### src/rtl/reg_bank_ctr.sv
// reg_bank_ctr: DEPTH x WIDTH bank of loadable up/down counters for CPU datapath
// state. One load and one inc/dec may be issued per cycle, to the same or to
// different entries. There are two combinational read ports, and registered
// zero/carry flags report the last valid modify.
module reg_bank_ctr #(
    parameter int WIDTH = 8,
    parameter int DEPTH = 4,
    parameter int AW    = 2,
    parameter bit SAT   = 1'b0
) (
    input  logic             clk,
    input  logic             clr,
    input  logic             we,
    input  logic [AW-1:0]    waddr,
    input  logic [WIDTH-1:0] wdata,
    input  logic             inc,
    input  logic             dec,
    input  logic [AW-1:0]    maddr,
    input  logic [AW-1:0]    raddr_a,
    output logic [WIDTH-1:0] rdata_a,
    input  logic [AW-1:0]    raddr_b,
    output logic [WIDTH-1:0] rdata_b,
    output logic             zero,
    output logic             carry
);

    localparam logic [WIDTH-1:0] ONE = WIDTH'(1);

    logic [WIDTH-1:0] mem [DEPTH];

    logic             mod_valid;
    logic             load_ok;
    logic [WIDTH-1:0] cur;
    logic [WIDTH-1:0] nxt;
    logic             nxt_carry;

    // Addresses at or above DEPTH select no entry.
    function automatic logic in_range(input logic [AW-1:0] a);
        return 32'(a) < DEPTH;
    endfunction

    // Decode the modify op, arbitrate the load against it, and compute the new value.
    always_comb begin
        // NOTE: every signal written here gets a default first, so no path can leave one unassigned and infer a latch.
        cur       = '0;
        nxt       = '0;
        nxt_carry = 1'b0;
        mod_valid = (inc ^ dec) && in_range(maddr);
        // When inc and dec are both high the entry holds, so a load to that same entry is dropped too.
        load_ok   = we && in_range(waddr) &&
                    !((waddr == maddr) && (mod_valid || (inc && dec)));
        if (in_range(maddr)) begin
            cur = mem[maddr];
        end
        if (inc) begin
            if (cur == '1) begin
                nxt       = SAT ? cur : '0;
                nxt_carry = 1'b1;
            end else begin
                nxt = cur + ONE;
            end
        end else begin
            if (cur == '0) begin
                nxt       = SAT ? cur : '1;
                nxt_carry = 1'b1;
            end else begin
                nxt = cur - ONE;
            end
        end
    end

    // Entry and flag state. clr clears everything asynchronously; a valid modify takes priority over a load to the same entry.
    always_ff @(posedge clk or posedge clr) begin
        if (clr) begin
            // NOTE: the storage array is reset as well, because the bank must read 0 straight after clr and not power-up garbage.
            for (int i = 0; i < DEPTH; i++) begin
                mem[i] <= '0;
            end
            zero  <= 1'b0;
            carry <= 1'b0;
        end else begin
            // NOTE: non-blocking assignments let every entry and flag sample the pre-edge values together.
            for (int i = 0; i < DEPTH; i++) begin
                if (mod_valid && (maddr == AW'(i))) begin
                    mem[i] <= nxt;
                end else if (load_ok && (waddr == AW'(i))) begin
                    mem[i] <= wdata;
                end
            end
            if (mod_valid) begin
                zero  <= (nxt == '0);
                carry <= nxt_carry;
            end
        end
    end

    // Combinational read ports. There is no forwarding, and an out-of-range address reads as zero.
    always_comb begin
        rdata_a = '0;
        rdata_b = '0;
        if (in_range(raddr_a)) begin
            rdata_a = mem[raddr_a];
        end
        if (in_range(raddr_b)) begin
            rdata_b = mem[raddr_b];
        end
    end

endmodule

### config.mk
export PLATFORM = ihp-sg13g2
export DESIGN_NAME = reg_bank_ctr
export DESIGN_NICKNAME = d
export VERILOG_FILES = /design/src/rtl/reg_bank_ctr.sv
export SDC_FILE = /design/constraint.sdc
export NUM_CORES = 1
export LEC_CHECK = 0
export CAP_MARGIN = 20
export CORE_MARGIN = 24
export CORE_UTILIZATION = 40
export CTS_BUF_LIST = sg13g2_buf_4
export CTS_CLUSTER_SIZE = 8
export DETAILED_ROUTE_END_ITERATION = 7
export DONT_BUFFER_PORTS = 1
export PLACE_DENSITY = 0.63
export SLEW_MARGIN = 20
export SYNTH_ARGS = -nofsm -noshare
export SYNTH_HDL_FRONTEND = slang
export SYNTH_SLANG_ARGS = --single-unit
### constraint.sdc
create_clock -name clk -period 2 [get_ports clk]
set_input_delay 0.4 -clock clk [delete_from_list [all_inputs] [get_ports clk]]
set_output_delay 0.4 -clock clk [all_outputs]
set_load 0.02 [all_outputs]
### ihp-sg13g2_excerpts/config.mk
# Some lines of ihp-sg13g2/config.mk
# A value set with ?= is a default, which the design's own settings replace.
export DONT_USE_CELLS += \
sg13g2_lgcp_1 \
sg13g2_sighold \
sg13g2_slgcp_1 \
sg13g2_dfrbp_2
export IO_PLACER_V ?= Metal2
export IO_PLACER_H ?= Metal3
export CORE_MARGIN ?= 17.5
export PLACE_DENSITY ?= 0.65
export MIN_ROUTING_LAYER    ?= Metal2
export MAX_ROUTING_LAYER    ?= Metal5
### ihp-sg13g2_excerpts/tech.lef
# Some lines of ihp-sg13g2/lef/sg13g2_tech.lef
LAYER Metal1
  TYPE ROUTING ;
  DIRECTION HORIZONTAL ;
  PITCH 0.42 ;
  WIDTH 0.16 ;
END Metal1
LAYER Metal2
  TYPE ROUTING ;
  DIRECTION VERTICAL ;
  PITCH 0.48 ;
  WIDTH 0.20 ;
END Metal2
LAYER Metal3
  TYPE ROUTING ;
  DIRECTION HORIZONTAL ;
  PITCH 0.42 ;
  WIDTH 0.20 ;
END Metal3
LAYER Metal4
  TYPE ROUTING ;
  DIRECTION VERTICAL ;
  PITCH 0.48 ;
  WIDTH 0.20 ;
END Metal4
LAYER Metal5
  TYPE ROUTING ;
  DIRECTION HORIZONTAL ;
  PITCH 0.42 ;
  WIDTH 0.20 ;
END Metal5
# Some lines of ihp-sg13g2/lef/sg13g2_stdcell.lef
SITE CoreSite
  CLASS CORE ;
  SIZE 0.48 BY 3.78 ;
END CoreSite
### ihp-sg13g2_excerpts/setRC.tcl
# Some lines of ihp-sg13g2/setRC.tcl
# Resistance in kohm and capacitance in pF, per um of wire. Final timing uses extracted values instead.
set_layer_rc -layer Metal2 -resistance 2.53519E-03 -capacitance 1.69121E-04
set_layer_rc -layer Metal3 -resistance 1.54329E-03 -capacitance 1.82832E-04
set_layer_rc -layer Metal4 -resistance 6.31424E-04 -capacitance 1.66454E-04
set_layer_rc -layer Metal5 -resistance 6.84051E-04 -capacitance 8.57431E-05
set_wire_rc -signal -resistance 2.07259E-03 -capacitance 1.73072E-04
set_wire_rc -clock -resistance 2.48603E-03 -capacitance 1.44812E-04
### ihp-sg13g2_excerpts/cells.lib
/* An excerpt, not the whole library; the values are those that the flow read. It holds, for a
   selection of cell families, the type with the most total area after synthesis of the first run.
   It also covers part of the worst setup path after synthesis of the first run. Delay tables are
   given for some arcs of that path, cut to the rows and columns near its slews and loads. Where
   several tables fit an arc's edges, the slowest sets its delay; tables that set no delay on this
   path are left out. Other cells, attributes and tables are omitted. */
/* ihp-sg13g2/lib/sg13g2_stdcell_typ_1p20V_25C.lib */
library (sg13g2_stdcell_typ_1p20V_25C) {
  delay_model : table_lookup;
  capacitive_load_unit (1,pf);
  leakage_power_unit : "1pW";
  time_unit : "1ns";
  voltage_unit : "1V";
  input_threshold_pct_fall : 50;
  input_threshold_pct_rise : 50;
  nom_temperature : 25;
  nom_voltage : 1.2;
  output_threshold_pct_fall : 50;
  output_threshold_pct_rise : 50;
  slew_lower_threshold_pct_fall : 20;
  slew_lower_threshold_pct_rise : 20;
  slew_upper_threshold_pct_fall : 80;
  slew_upper_threshold_pct_rise : 80;
  operating_conditions (sg13g2_stdcell_typ_1p20V_25C) {
    process : 1;
    temperature : 25;
    voltage : 1.2;
  }
  lu_table_template (TIMING_DELAY_7x7ds1) {
    variable_1 : input_net_transition;
    variable_2 : total_output_net_capacitance;
  }
  cell (sg13g2_a21o_1) {
    area : 12.7008;
    pin (X) {
      direction : "output";
      function : "((A1*A2)+B1)";
      timing () {
        related_pin : "A2";
        timing_sense : positive_unate;
        timing_type : combinational;
        when : "!B1";
        cell_rise (TIMING_DELAY_7x7ds1) {
          index_1 ("0.0186, 0.0966, 0.174");
          index_2 ("0.001, 0.0234");
          values ( \
            "0.0846909, 0.155278", \
            "0.117911, 0.188922", \
            "0.142171, 0.214277" \
          );
        }
      }
    }
    pin (A1) {
      direction : "input";
      capacitance : 0.00271758;
    }
    pin (A2) {
      direction : "input";
      capacitance : 0.00280734;
    }
    pin (B1) {
      direction : "input";
      capacitance : 0.00263163;
    }
  }
  cell (sg13g2_a21oi_2) {
    area : 14.5152;
    pin (Y) {
      direction : "output";
      function : "!((A1*A2)+B1)";
      timing () {
        related_pin : "A2";
        timing_sense : negative_unate;
        timing_type : combinational;
        cell_fall (TIMING_DELAY_7x7ds1) {
          index_1 ("0.0966, 0.174, 0.3294");
          index_2 ("0.001, 0.0468");
          values ( \
            "0.0687005, 0.175312", \
            "0.0866366, 0.20758", \
            "0.11129, 0.26087" \
          );
        }
      }
    }
    pin (A1) {
      direction : "input";
      capacitance : 0.00581304;
    }
    pin (A2) {
      direction : "input";
      capacitance : 0.00608028;
    }
    pin (B1) {
      direction : "input";
      capacitance : 0.00564011;
    }
  }
  cell (sg13g2_and4_1) {
    area : 14.5152;
    pin (X) {
      direction : "output";
      function : "(A*B*C*D)";
      timing () {
        related_pin : "B";
        timing_sense : positive_unate;
        timing_type : combinational;
        cell_rise (TIMING_DELAY_7x7ds1) {
          index_1 ("0.174, 0.3294");
          index_2 ("0.001, 0.0234");
          values ( \
            "0.18056, 0.26552", \
            "0.217087, 0.304998" \
          );
        }
      }
    }
    pin (A) {
      direction : "input";
      capacitance : 0.00236977;
    }
    pin (B) {
      direction : "input";
      capacitance : 0.00249579;
    }
    pin (C) {
      direction : "input";
      capacitance : 0.00249119;
    }
    pin (D) {
      direction : "input";
      capacitance : 0.00249915;
    }
  }
  cell (sg13g2_buf_16) {
    area : 45.36;
    pin (X) {
      direction : "output";
      function : "A";
      timing () {
        related_pin : "A";
        timing_sense : positive_unate;
        timing_type : combinational;
        cell_rise (TIMING_DELAY_7x7ds1) {
          index_1 ("0.0186, 0.0966, 0.174");
          index_2 ("0.001, 0.3744");
          values ( \
            "0.0559696, 0.129942", \
            "0.09361, 0.168776", \
            "0.118026, 0.195208" \
          );
        }
      }
    }
    pin (A) {
      direction : "input";
      capacitance : 0.0170499;
    }
  }
  cell (sg13g2_dfrbpq_1) {
    area : 48.9888;
    cell_leakage_power : 510.516;
    pin (Q) {
      direction : "output";
      function : "IQ";
    }
    pin (CLK) {
      direction : "input";
      capacitance : 0.00276968;
    }
    pin (D) {
      direction : "input";
      capacitance : 0.00141962;
    }
    pin (RESET_B) {
      direction : "input";
      capacitance : 0.00508666;
    }
    ff (IQ,IQN) {
      clear : "RESET_B'";
      clocked_on : "CLK";
      next_state : "D";
    }
  }
  cell (sg13g2_mux4_1) {
    area : 38.1024;
    cell_leakage_power : 464.975;
    pin (X) {
      direction : "output";
      function : "(A0*(!S0*!S1))+(A1*(S0*!S1))+(A2*(!S0*S1))+(A3*(S0*S1))";
      timing () {
        related_pin : "S0";
        timing_sense : negative_unate;
        timing_type : combinational;
        when : "(A2 * !A3 * S1)";
        cell_fall (TIMING_DELAY_7x7ds1) {
          index_1 ("0.0186, 0.0966");
          index_2 ("0.001, 0.0234");
          values ( \
            "0.194835, 0.275779", \
            "0.234428, 0.315231" \
          );
        }
      }
    }
    pin (A0) {
      direction : "input";
      capacitance : 0.0027824;
    }
    pin (A1) {
      direction : "input";
      capacitance : 0.00275974;
    }
    pin (A2) {
      direction : "input";
      capacitance : 0.00278105;
    }
    pin (A3) {
      direction : "input";
      capacitance : 0.00284281;
    }
    pin (S0) {
      direction : "input";
      capacitance : 0.00824878;
    }
    pin (S1) {
      direction : "input";
      capacitance : 0.00501805;
    }
  }
  cell (sg13g2_nand2_1) {
    area : 7.2576;
    cell_leakage_power : 81.2456;
    pin (Y) {
      direction : "output";
      function : "!(A*B)";
    }
    pin (A) {
      direction : "input";
      capacitance : 0.00288593;
    }
    pin (B) {
      direction : "input";
      capacitance : 0.00297812;
    }
  }
  cell (sg13g2_nor3_2) {
    area : 16.3296;
    pin (Y) {
      direction : "output";
      function : "!(A+B+C)";
      timing () {
        related_pin : "B";
        timing_sense : negative_unate;
        timing_type : combinational;
        cell_rise (TIMING_DELAY_7x7ds1) {
          index_1 ("0.0186, 0.0966");
          index_2 ("0.001, 0.0468, 0.078");
          values ( \
            "0.0646975, 0.269395, 0.406645", \
            "0.0892436, 0.298488, 0.43628" \
          );
        }
      }
    }
    pin (A) {
      direction : "input";
      capacitance : 0.00575969;
    }
    pin (B) {
      direction : "input";
      capacitance : 0.0057518;
    }
    pin (C) {
      direction : "input";
      capacitance : 0.00557185;
    }
  }
  cell (sg13g2_o21ai_1) {
    area : 9.072;
    cell_leakage_power : 126.64;
    pin (Y) {
      direction : "output";
      function : "!((A1+A2)*B1)";
    }
    pin (A1) {
      direction : "input";
      capacitance : 0.00337155;
    }
    pin (A2) {
      direction : "input";
      capacitance : 0.0033406;
    }
    pin (B1) {
      direction : "input";
      capacitance : 0.00320963;
    }
  }
}
# [Word level (Yosys, flattened, before mapping)]
# Cells that the tools add are included.
[word_totals] in_bits=21 register_bits=34
[classes] n_addsub=2 mux=23 eq_ne=8 reduce_logical=21 bitwise_logic=4 magnitude_cmp=3
[ops] operator="two-way mux 8 bit" count=17
[ops] operator="binary-select mux 8 bit (select 2 bit)" count=3
[ops] operator="zero test 8 bit" count=2
[ops] operator="logical AND 1 bit" count=11
[ops] operator=">= comparator 3 bit, second input constant" count=3
[ops] operator="inverter 2 -> 3 bit" count=3
[ops] operator="adder 8 x 1 -> 8 bit, second input constant" count=1
[ops] operator="equality test 2 bit, second input constant" count=4
[ops] operator="equality test 8 bit, second input constant" count=1
[ops] operator="nonzero test 2 bit" count=4
[ops] operator="subtractor 8 x 1 -> 8 bit, second input constant" count=1
[ops] operator="equality test 2 x 1 -> 1 bit, second input constant" count=2
[ops] operator="zero test 2 bit" count=2
[ops] operator="two-way mux 1 bit" count=3
[ops] operator="equality test 2 bit" count=1
[ops] operator="zero test 1 bit" count=1
[ops] operator="logical OR 1 bit" count=1
[ops] operator="XOR 1 bit" count=1

# [Logic depth before layout (Yosys ltp)]
# Gate-level depths: netlist of the first run.
[depth] ltp_word=8 ltp_mapped=9 mapped_depth_nobuf=6

# [Worst setup path before layout of the first run]
# OpenSTA, ideal clock, no wires.
[synth_timing] path_kind="input port to flip-flop" from="input maddr[1]" to="register zero" slack_ps=345 required_ps=1883 stages=8 t_arrival_ps=1538 setup_ps=117 path_cell_list="buf_16 -> buf_16 -> mux4_1 -> nor3_2 -> a21oi_2 -> nor4_2 -> and4_1 -> a21o_1"
[synth_via] elab_chain_len=8 elab_cells_between_ends=12
[synth_rtl] element="from (decl)" line="18" source="input logic [AW-1:0] maddr,"
[synth_rtl] element="inverter 2 -> 3 bit (not written as such) *" line="53" source="cur = mem[maddr];"
[synth_rtl] element="binary-select mux 8 bit (select 2 bit) *" line="53"
[synth_rtl] element="two-way mux 8 bit (not written as such) * (2 in a row)" line="53"
[synth_rtl] element="subtractor 8 x 1 -> 8 bit (tied with other cells)" line="67" source="nxt = cur - ONE;"
[synth_rtl] element="two-way mux 8 bit (on tied branches)" line="63, 56"
[synth_rtl] element="two-way mux 8 bit *" line="55" source="if (inc) begin"
[synth_rtl] element="zero test 8 bit *" line="91" source="zero <= (nxt == '0);"
[synth_rtl] element="to (signal assigned)" line="91"
[synth_rtl] element="to (decl)" line="23" source="output logic zero,"
# Every way passes the cells marked *; elsewhere a longest branch is shown, timed or not. The select of a mux whose other input is x is not followed.
# A chain may end at the register's enable or synchronous reset.

# [Worst setup path in the final report of the first run]
[layout_timing] from="input inc" to="register mem[21] (netlist name)"
[layout_via] elab_chain_len=7 elab_cells_between_ends=11
[layout_rtl] element="from (decl)" line="16" source="input logic inc,"
[layout_rtl] element="XOR 1 bit or logical AND 1 bit (tied branches)" line="48, 51"
[layout_rtl] element="logical OR 1 bit" line="51" source="!((waddr == maddr) && (mod_valid || (inc && dec)));"
[layout_rtl] element="logical AND 1 bit" line="51"
[layout_rtl] element="zero test 1 bit" line="51"
[layout_rtl] element="logical AND 1 bit" line="50" source="load_ok = we && in_range(waddr) &&"
[layout_rtl] element="logical AND 1 bit" line="86" source="end else if (load_ok && (waddr == AW'(i))) begin"
[layout_rtl] element="nonzero test 2 bit (no line)"
[layout_rtl] element="to (signal, indexed assignment)" line="85" source="mem[i] <= nxt;"
[layout_rtl] element="to (signal, indexed assignment)" line="87" source="mem[i] <= wdata;"
[layout_rtl] element="to (decl)" line="29" source="logic [WIDTH-1:0] mem [DEPTH];"
# Parallel ways exist; a longest one is shown, timed or not.

# [Cells and area after synthesis of the first run, for the excerpt's cell types]
[synth_cells_by_type] lib_cell="dfrbpq_1" count=34 total_area_um2=1665.6
[synth_cells_by_type] lib_cell="mux4_1" count=24 total_area_um2=914.5
[synth_cells_by_type] lib_cell="o21ai_1" count=23 total_area_um2=208.7
[synth_cells_by_type] lib_cell="nand2_1" count=25 total_area_um2=181.4
[synth_cells_by_type] lib_cell="buf_16" count=2 total_area_um2=90.7
[synth_cells_by_type] lib_cell="and4_1" count=5 total_area_um2=72.6
[synth_cells_by_type] lib_cell="a21o_1" count=3 total_area_um2=38.1
[synth_cells_by_type] lib_cell="nor3_2" count=1 total_area_um2=16.3
[synth_cells_by_type] lib_cell="a21oi_2" count=1 total_area_um2=14.5
[synth_cells_by_type] lib_cell="types not in the excerpt (22)" count=122 total_area_um2=1467.8
[synth_cells_by_type] lib_cell="all cells" count=240 total_area_um2=4670.2

# [Cell delays on the worst setup path before layout of the first run]
# OpenSTA, ideal clock, no wires.
[synth_path_start] path_kind="input port to flip-flop" input_arrival_ns=0.4000
[synth_arcs] lib_cell="buf_16" pins="A to X" edges="rise to rise" in_slew_ns=0.0000 output_load_pF=0.0468 cell_delay_ns=0.0560
[synth_arcs] lib_cell="buf_16" pins="A to X" edges="rise to rise" in_slew_ns=0.0248 output_load_pF=0.0470 cell_delay_ns=0.0681
[synth_arcs] lib_cell="mux4_1" pins="S0 to X" edges="rise to fall" in_slew_ns=0.0259 output_load_pF=0.0139 cell_delay_ns=0.2452
[synth_arcs] lib_cell="nor3_2" pins="B to Y" edges="fall to rise" in_slew_ns=0.0718 output_load_pF=0.0206 cell_delay_ns=0.1702
[synth_arcs] lib_cell="a21oi_2" pins="A2 to Y" edges="rise to fall" in_slew_ns=0.1689 output_load_pF=0.0058 cell_delay_ns=0.0981
[synth_arcs] lib_cell="nor4_2" pins="A to Y" edges="fall to rise" in_slew_ns=0.0542 output_load_pF=0.0160 cell_delay_ns=0.2128
[synth_arcs] lib_cell="and4_1" pins="B to X" edges="rise to rise" in_slew_ns=0.1946 output_load_pF=0.0028 cell_delay_ns=0.1924
[synth_arcs] lib_cell="a21o_1" pins="A2 to X" edges="rise to rise" in_slew_ns=0.0412 output_load_pF=0.0014 cell_delay_ns=0.0956
[synth_capture] t_arrival_ns=1.5384 required_ns=1.8832 slack_ns=0.3449

==> qor.txt, run 1 <==
pin count of the biggest net entering global routing = 14
r2r setup slk = 430 ps
sequential share of the synthesized area = 0.357
Die Ht = 156 um
Max Clk Rate = 635 MHz
# rows = 27
TritonCTS buffer count = 9
top cell type's share of synthesized area = 0.357
# resized after CTS = 0
Area contributors post-synth = dfrbpq_1 (36%), mux4_1 (20%), mux2_1 (14%)
Post-CTS Setup Inserts = 0
worst vdd ir = 0.00410 V
Max-Cap Viols = 0
post-DP HPWL = 7.36 mm
Unique masters post-synth = 31
YS warnings = 1
R2R depth = 6
Area Growth Syn to Fin = 1.01%
Worst Skew = 10.4 ps
startpoint types = input port
Worst-Skew Late Latency = 230 ps
Mapped Avg Cell Area = 19.5 um^2
Tap Count = 0
Top-Level Pins = 39
Tcrit/Tclk final = 0.788
Largest delay share family, worst path = simple AND/OR/NAND/NOR gates
DRC Markers = 0
Lkg Pwr = 418 nW
Slowest-stage cell, CP = nand4_1
Via density = 7.59
Worst-path clk slew = 40 ps
initial antenna violation count = 0
final slew viol count = 0
Die X = 156 um
dpl cell area = 0.00455 mm^2
critical-path cell list = or2_1 -> nand3_1 -> nand4_1 -> mux2_1 -> nand2_1 -> o21ai_1
crit path from = inc
deepest clock path buffer count = 2
crit path max fanout = 12
CP required = 2080 ps
total gr overflow = 0
r2r endpoint = zero$_DFFE_PP0P_
H-tree Lvls = 3
share of layout cells above drive strength 1 = 0.0685
fillers = 662
Post-Syn Instances = 240
RSZ-0062 raised after global routing = false
Tightest Hold Check Type = input port to register
Finished Cell Area = 0.00472 mm^2
Critical Path End Type = register
arrival time worst endpoint = 1660 ps
Vias = 1882
starting density of the core = 0.424
cell taking the most area after synthesis = dfrbpq_1
hold buffer count at CTS = 0
critical path's largest stage delay = 690 ps
Worst slew margin = 0.675
TritonCTS clock tree = built
Port-buffer cells = 0
most frequent cell after synthesis = mux2_1
number of buffers and inverters on the critical path = 0
Core Area = 0.0110 mm^2
last element of the critical path = mem[21]$_DFFE_PP0P_
WL per Instance = 39.7 um
DRT Pass-1 Iters = 4
Crit Path Class = input port to register
Critical R2R Launch = mem[18]$_DFFE_PP0P_
die area = 0.0244 mm^2
synthesized flop and latch total = 34
Final Hold Viols = 0
predominant post-synthesis flop cell = dfrbpq_1
root buffer cell = buf_4
DRT iter0 DRCs = 95
Period minus WS final = 1580 ps
Detail Route Antenna Nets = 0
vias in the first global route = 1979
setup TNS = 0 ps
max-fanout violation count = 0
global-route wire length before repair = 14.7 mm
final WL = 9.85 mm
diode count = 0
status = finished, final reports clean
Power per Cell Area = 596 mW/mm^2
gpl congestion = 0.504
Tightest Pin Transition = 815 ps
synth cell count leaders = mux2_1 (36), dfrbpq_1 (34), nand2_1 (25)
All-Layer GR Usage = 0.0569
syn_nets = 261
Num Clock Sinks = 34
NumNets Final = 265
Levels on crit path = 6
mapped cell area = 0.00467 mm^2
Setup Viol. Count Final = 0
-- logic make-up after synthesis --
group,count (synthesis),synth area share
xor+xnor,9,0.0280
mux,60,0.336
compound gates,39,0.0800
buf+inv,27,0.0575
flops,34,0.357
simple gates,71,0.142
-- how the worst min path moves through the flow --
stage | startpoint | slack [ps] | cells after the start | endpoint
global placement | carry$_DFFE_PP0P_ | 350 | 2 | carry$_DFFE_PP0P_
floorplan | carry$_DFFE_PP0P_ | 320 | 2 | carry$_DFFE_PP0P_
detailed placement | carry$_DFFE_PP0P_ | 350 | 2 | carry$_DFFE_PP0P_
global route | maddr[1] | 340 | 2 | mem[12]$_DFFE_PP0P_
finish | maddr[0] | 350 | 2 | mem[20]$_DFFE_PP0P_
CTS | maddr[1] | 340 | 2 | mem[12]$_DFFE_PP0P_
-- per-layer routing --
metal	up-vias	GRT usage	part of all wire	wire [um]
Metal2	893	0.139	0.53	5180
Metal1	963	-	-	-
Metal3	26	0.0930	0.46	4540
Metal5	-	0	0	0
Metal4	0	0	0.014	138
-- placed cells by master, fill, tap and decap left out, types with 10 or more instances in the layout --
cell type,Yosys,routed
a21oi_1,10,10
buf_1,18,10
buf_4,1,11
dfrbpq_1,34,34
inv_1,6,12
mux2_1,36,36
mux4_1,24,24
nand2_1,25,25
nor2_1,10,10
o21ai_1,23,23
-- registers in the layout, indices dropped and copies added (netlist names) --
signal  flops
mem        32
carry       1
zero        1
-- through the flow --
step                instances  total power, mW  worst slack (ps)  utilization  hold slack [ps]
floorplan                 240             2.28               345            -              322
global placement          233             2.45               190        0.413              352
detailed placement        233             2.47               147        0.413              352
CTS                       248             2.82               379        0.428              344
global route              248             2.98               326        0.428              341
finish                    248             2.81               425        0.428              346
-- area by class of cell --
cell class / count / area [um^2] / share of cell area
Multi-Input combinational cell: 179 / 2740 / 0.580
Sequential cell: 34 / 1670 / 0.353
Clock buffer: 9 / 131 / 0.0277
Timing Repair Buffer: 14 / 120 / 0.0254
Clock inverter: 6 / 32.7 / 0.00692
Inverter: 6 / 32.7 / 0.00692
-- report_power, final --
part / internal, mW / switching (mW)
registers: 1.29 / 0.166
clock network: 0.174 / 0.180
logic: 0.482 / 0.521
Note: power is estimated with default switching activity, not from simulation.
==> run 2, diff against run 1 <==
Clock period 2 ns to 1.5 ns, I/O delays scaled along.
==> qor.txt, run 2 (synthesis gave the netlist of run 1 again) <==
TritonCTS buffer count = 9 (unchanged)
Pwr Total = 3.86 mW (was 2.81 mW)
CP required = 1610 ps (was 2080 ps)
Largest register FFs = 32 (unchanged)
final WL = 9.94 mm (was 9.85 mm)
Max Clk Rate = 702 MHz
starting density of the core = 0.424 (unchanged)
Largest delay share family, worst path = simple AND/OR/NAND/NOR gates (unchanged)
Area Growth Syn to Fin = 4.97% (was 1.01%)
Slowest-stage cell, CP = mux4_1 (was nand4_1)
Critical R2R Launch = mem[3]$_DFFE_PP0P_ (was mem[18]$_DFFE_PP0P_)
Core Area = 0.0110 mm^2 (unchanged)
Max-Cap Viols = 0 (unchanged)
worst vdd ir = 0.00524 V (was 0.00410 V)
arrival time worst endpoint = 1540 ps (was 1660 ps)
Via density = 7.33 (was 7.59)
diode count = 0 (unchanged)
Final Hold Viols = 0 (unchanged)
DRT iter0 DRCs = 111 (was 95)
post-DP HPWL = 7.42 mm (was 7.36 mm)
All-Layer GR Usage = 0.0578 (was 0.0569)
Largest Register = mem (unchanged)
WL per Instance = 37.0 um (was 39.7 um)
fillers = 654 (was 662)
crit path max fanout = 6 (was 12)
worst slack, placed = -48.5 ps (was 147 ps)
Num Clock Sinks = 34 (unchanged)
critical path's largest stage delay = 260 ps (was 690 ps)
Die X = 156 um (unchanged)
Detail Route Antenna Nets = 0 (unchanged)
NumNets Final = 286 (was 265)
Setup Viol. Count Final = 0 (unchanged)
Tightest Hold Check Type = input port to register (unchanged)
deepest clock path buffer count = 2 (unchanged)
Hold WS = 275 ps (was 346 ps)
Tcrit/Tclk final = 0.950
vias in the first global route = 2052 (was 1979)
root buffer cell = buf_4 (unchanged)
Worst slew margin = 0.742 (was 0.675)
max-fanout violation count = 0 (unchanged)
Period minus WS final = 1420 ps
die area = 0.0244 mm^2 (unchanged)
Worst Skew = 8.09 ps (was 10.4 ps)
Clock Power Share = 0.122 (was 0.126)
critical-path cell list = mux4_1 -> nor3_2 -> buf_1 -> a21oi_2 -> nor4_2 -> and4_1 -> a21o_1 (was or2_1 -> nand3_1 -> nand4_1 -> mux2_1 -> nand2_1 -> o21ai_1)
status = finished, final reports clean (unchanged)
Tightest Pin Transition = 648 ps (was 815 ps)
hold buffer count at CTS = 0 (unchanged)
final slew viol count = 0 (unchanged)
total gr overflow = 0 (unchanged)
most frequent cells in the layout = mux2_1 (36), dfrbpq_1 (34), buf_1 (30) (was mux2_1 (36), dfrbpq_1 (34), nand2_1 (25))
startpoint types = register (was input port)
Critical Path End Type = register (unchanged)
global-route wire length before repair = 14.9 mm (was 14.7 mm)
min-delay src = wdata[0] (was maddr[0])
Crit Path Class = register to register (was input port to register)
share of layout cells above drive strength 1 = 0.0743 (was 0.0685)
final setup margin = 75.6 ps (was 425 ps)
Lkg Pwr = 407 nW (was 418 nW)
DRC Markers = 0 (unchanged)
pin count of the biggest net entering global routing = 14 (unchanged)
# rows = 27 (unchanged)
initial antenna violation count = 0 (unchanged)
most common cell after layout, fill and taps aside = mux2_1 (unchanged)
Worst-Skew Late Latency = 230 ps (about the same)
Post-Layout Cell Count = 269 (was 248)
Port-buffer cells = 0 (unchanged)
Tap Count = 0 (unchanged)
logic gate share of total power = 0.376 (was 0.357)
placed insts = 253 (was 233)
Power per Cell Area = 788 mW/mm^2 (was 596 mW/mm^2)
number of buffers and inverters on the critical path = 1 (was 0)
gpl congestion = 0.507 (was 0.504)
Top-Level Pins = 39 (unchanged)
Largest regs = mem: 32 flops, carry: 1 flops, zero: 1 flops (unchanged)
Internal Power = 2.66 mW (was 1.94 mW)
Vias = 1971 (was 1882)
H-tree Lvls = 3 (unchanged)
DRT Pass-1 Iters = 4 (unchanged)
crit path from = mem[3]$_DFFE_PP0P_ (was inc)
final core utilization = 0.445 (was 0.428)
Die Ht = 156 um (unchanged)
Reg power frac = 0.502 (was 0.517)
RSZ-0062 raised after global routing = false (unchanged)
Sw Pwr = 1.20 mW (was 0.866 mW)
Worst-path clk slew = 40 ps (about the same)
TritonCTS clock tree = built (unchanged)
switching part of the total = 0.311 (was 0.308)
## run 2: changes by cell type in the layout (fill, tap and decap cells not counted)
cell,previous run,this run
buf_1,10,30
buf_8,0,2
a21oi_1,10,9
a21oi_2,1,2
and2_1,5,4
and2_2,0,1
buf_4,11,10
## run 2: power groups by stage
| stage | Sequential (mW) | Clock, mW | Combinational (mW) |
|---|---|---|---|
| CTS | 1.94 | 0.483 | 1.46 |
| floorplan | 1.88 | 0 | 1.16 |
| global route | 1.98 | 0.522 | 1.61 |
| detailed placement | 1.95 | 0 | 1.44 |
| global placement | 1.95 | 0 | 1.44 |
| finish | 1.94 | 0.471 | 1.45 |
## run 2: area by class of cell
cell class              instances  area [um^2]  share of cell area
multi-input cells             179         2740               0.560
flip-flops and latches         34         1670               0.340
repair buffers                 35          298              0.0607
clock buffers                   9          131              0.0266
clock inverters                 6         32.7             0.00666
inverters                       6         32.7             0.00666
## run 2: worst paths after layout
kind,end,slack (ps),depth (start not counted)
min reg2reg,carry$_DFFE_PP0P_,350,2
max,zero$_DFFE_PP0P_,80,7
max in group asynchronous,mem[2]$_DFFE_PP0P_,750,3
min,mem[24]$_DFFE_PP0P_,270,3
min in group asynchronous,mem[27]$_DFFE_PP0P_,360,1
max reg2reg,zero$_DFFE_PP0P_,80,7
## run 2: repair_timing
| item | CTS | global route |
|---|---|---|
| gates resized for setup | 0 | 1 |
| setup buffers | 0 | 1 |
| setup endpoints to repair | 0 | 2 |
## run 2: through the flow
stage	TNS [ps]	cell area [um^2]
2_1_floorplan	-10.2	4680
3_3_place_gp	-119	4730
3_5_place_dp	-372	4730
4_1_cts	0	4890
5_1_grt	0	4900
6_report	0	4900
## run 2: per-layer routing
metal | track usage | wire, um
Metal5 | 0 | 0
Metal2 | 0.138 | 5000
Metal3 | 0.0978 | 4740
Metal4 | 0 | 205
## run 2: tightest hold or removal path: cells and delay by family
family / cells / cell delay [ps]
mux: 1 / 80
simple gates: 1 / 30
compound gates: 1 / 30
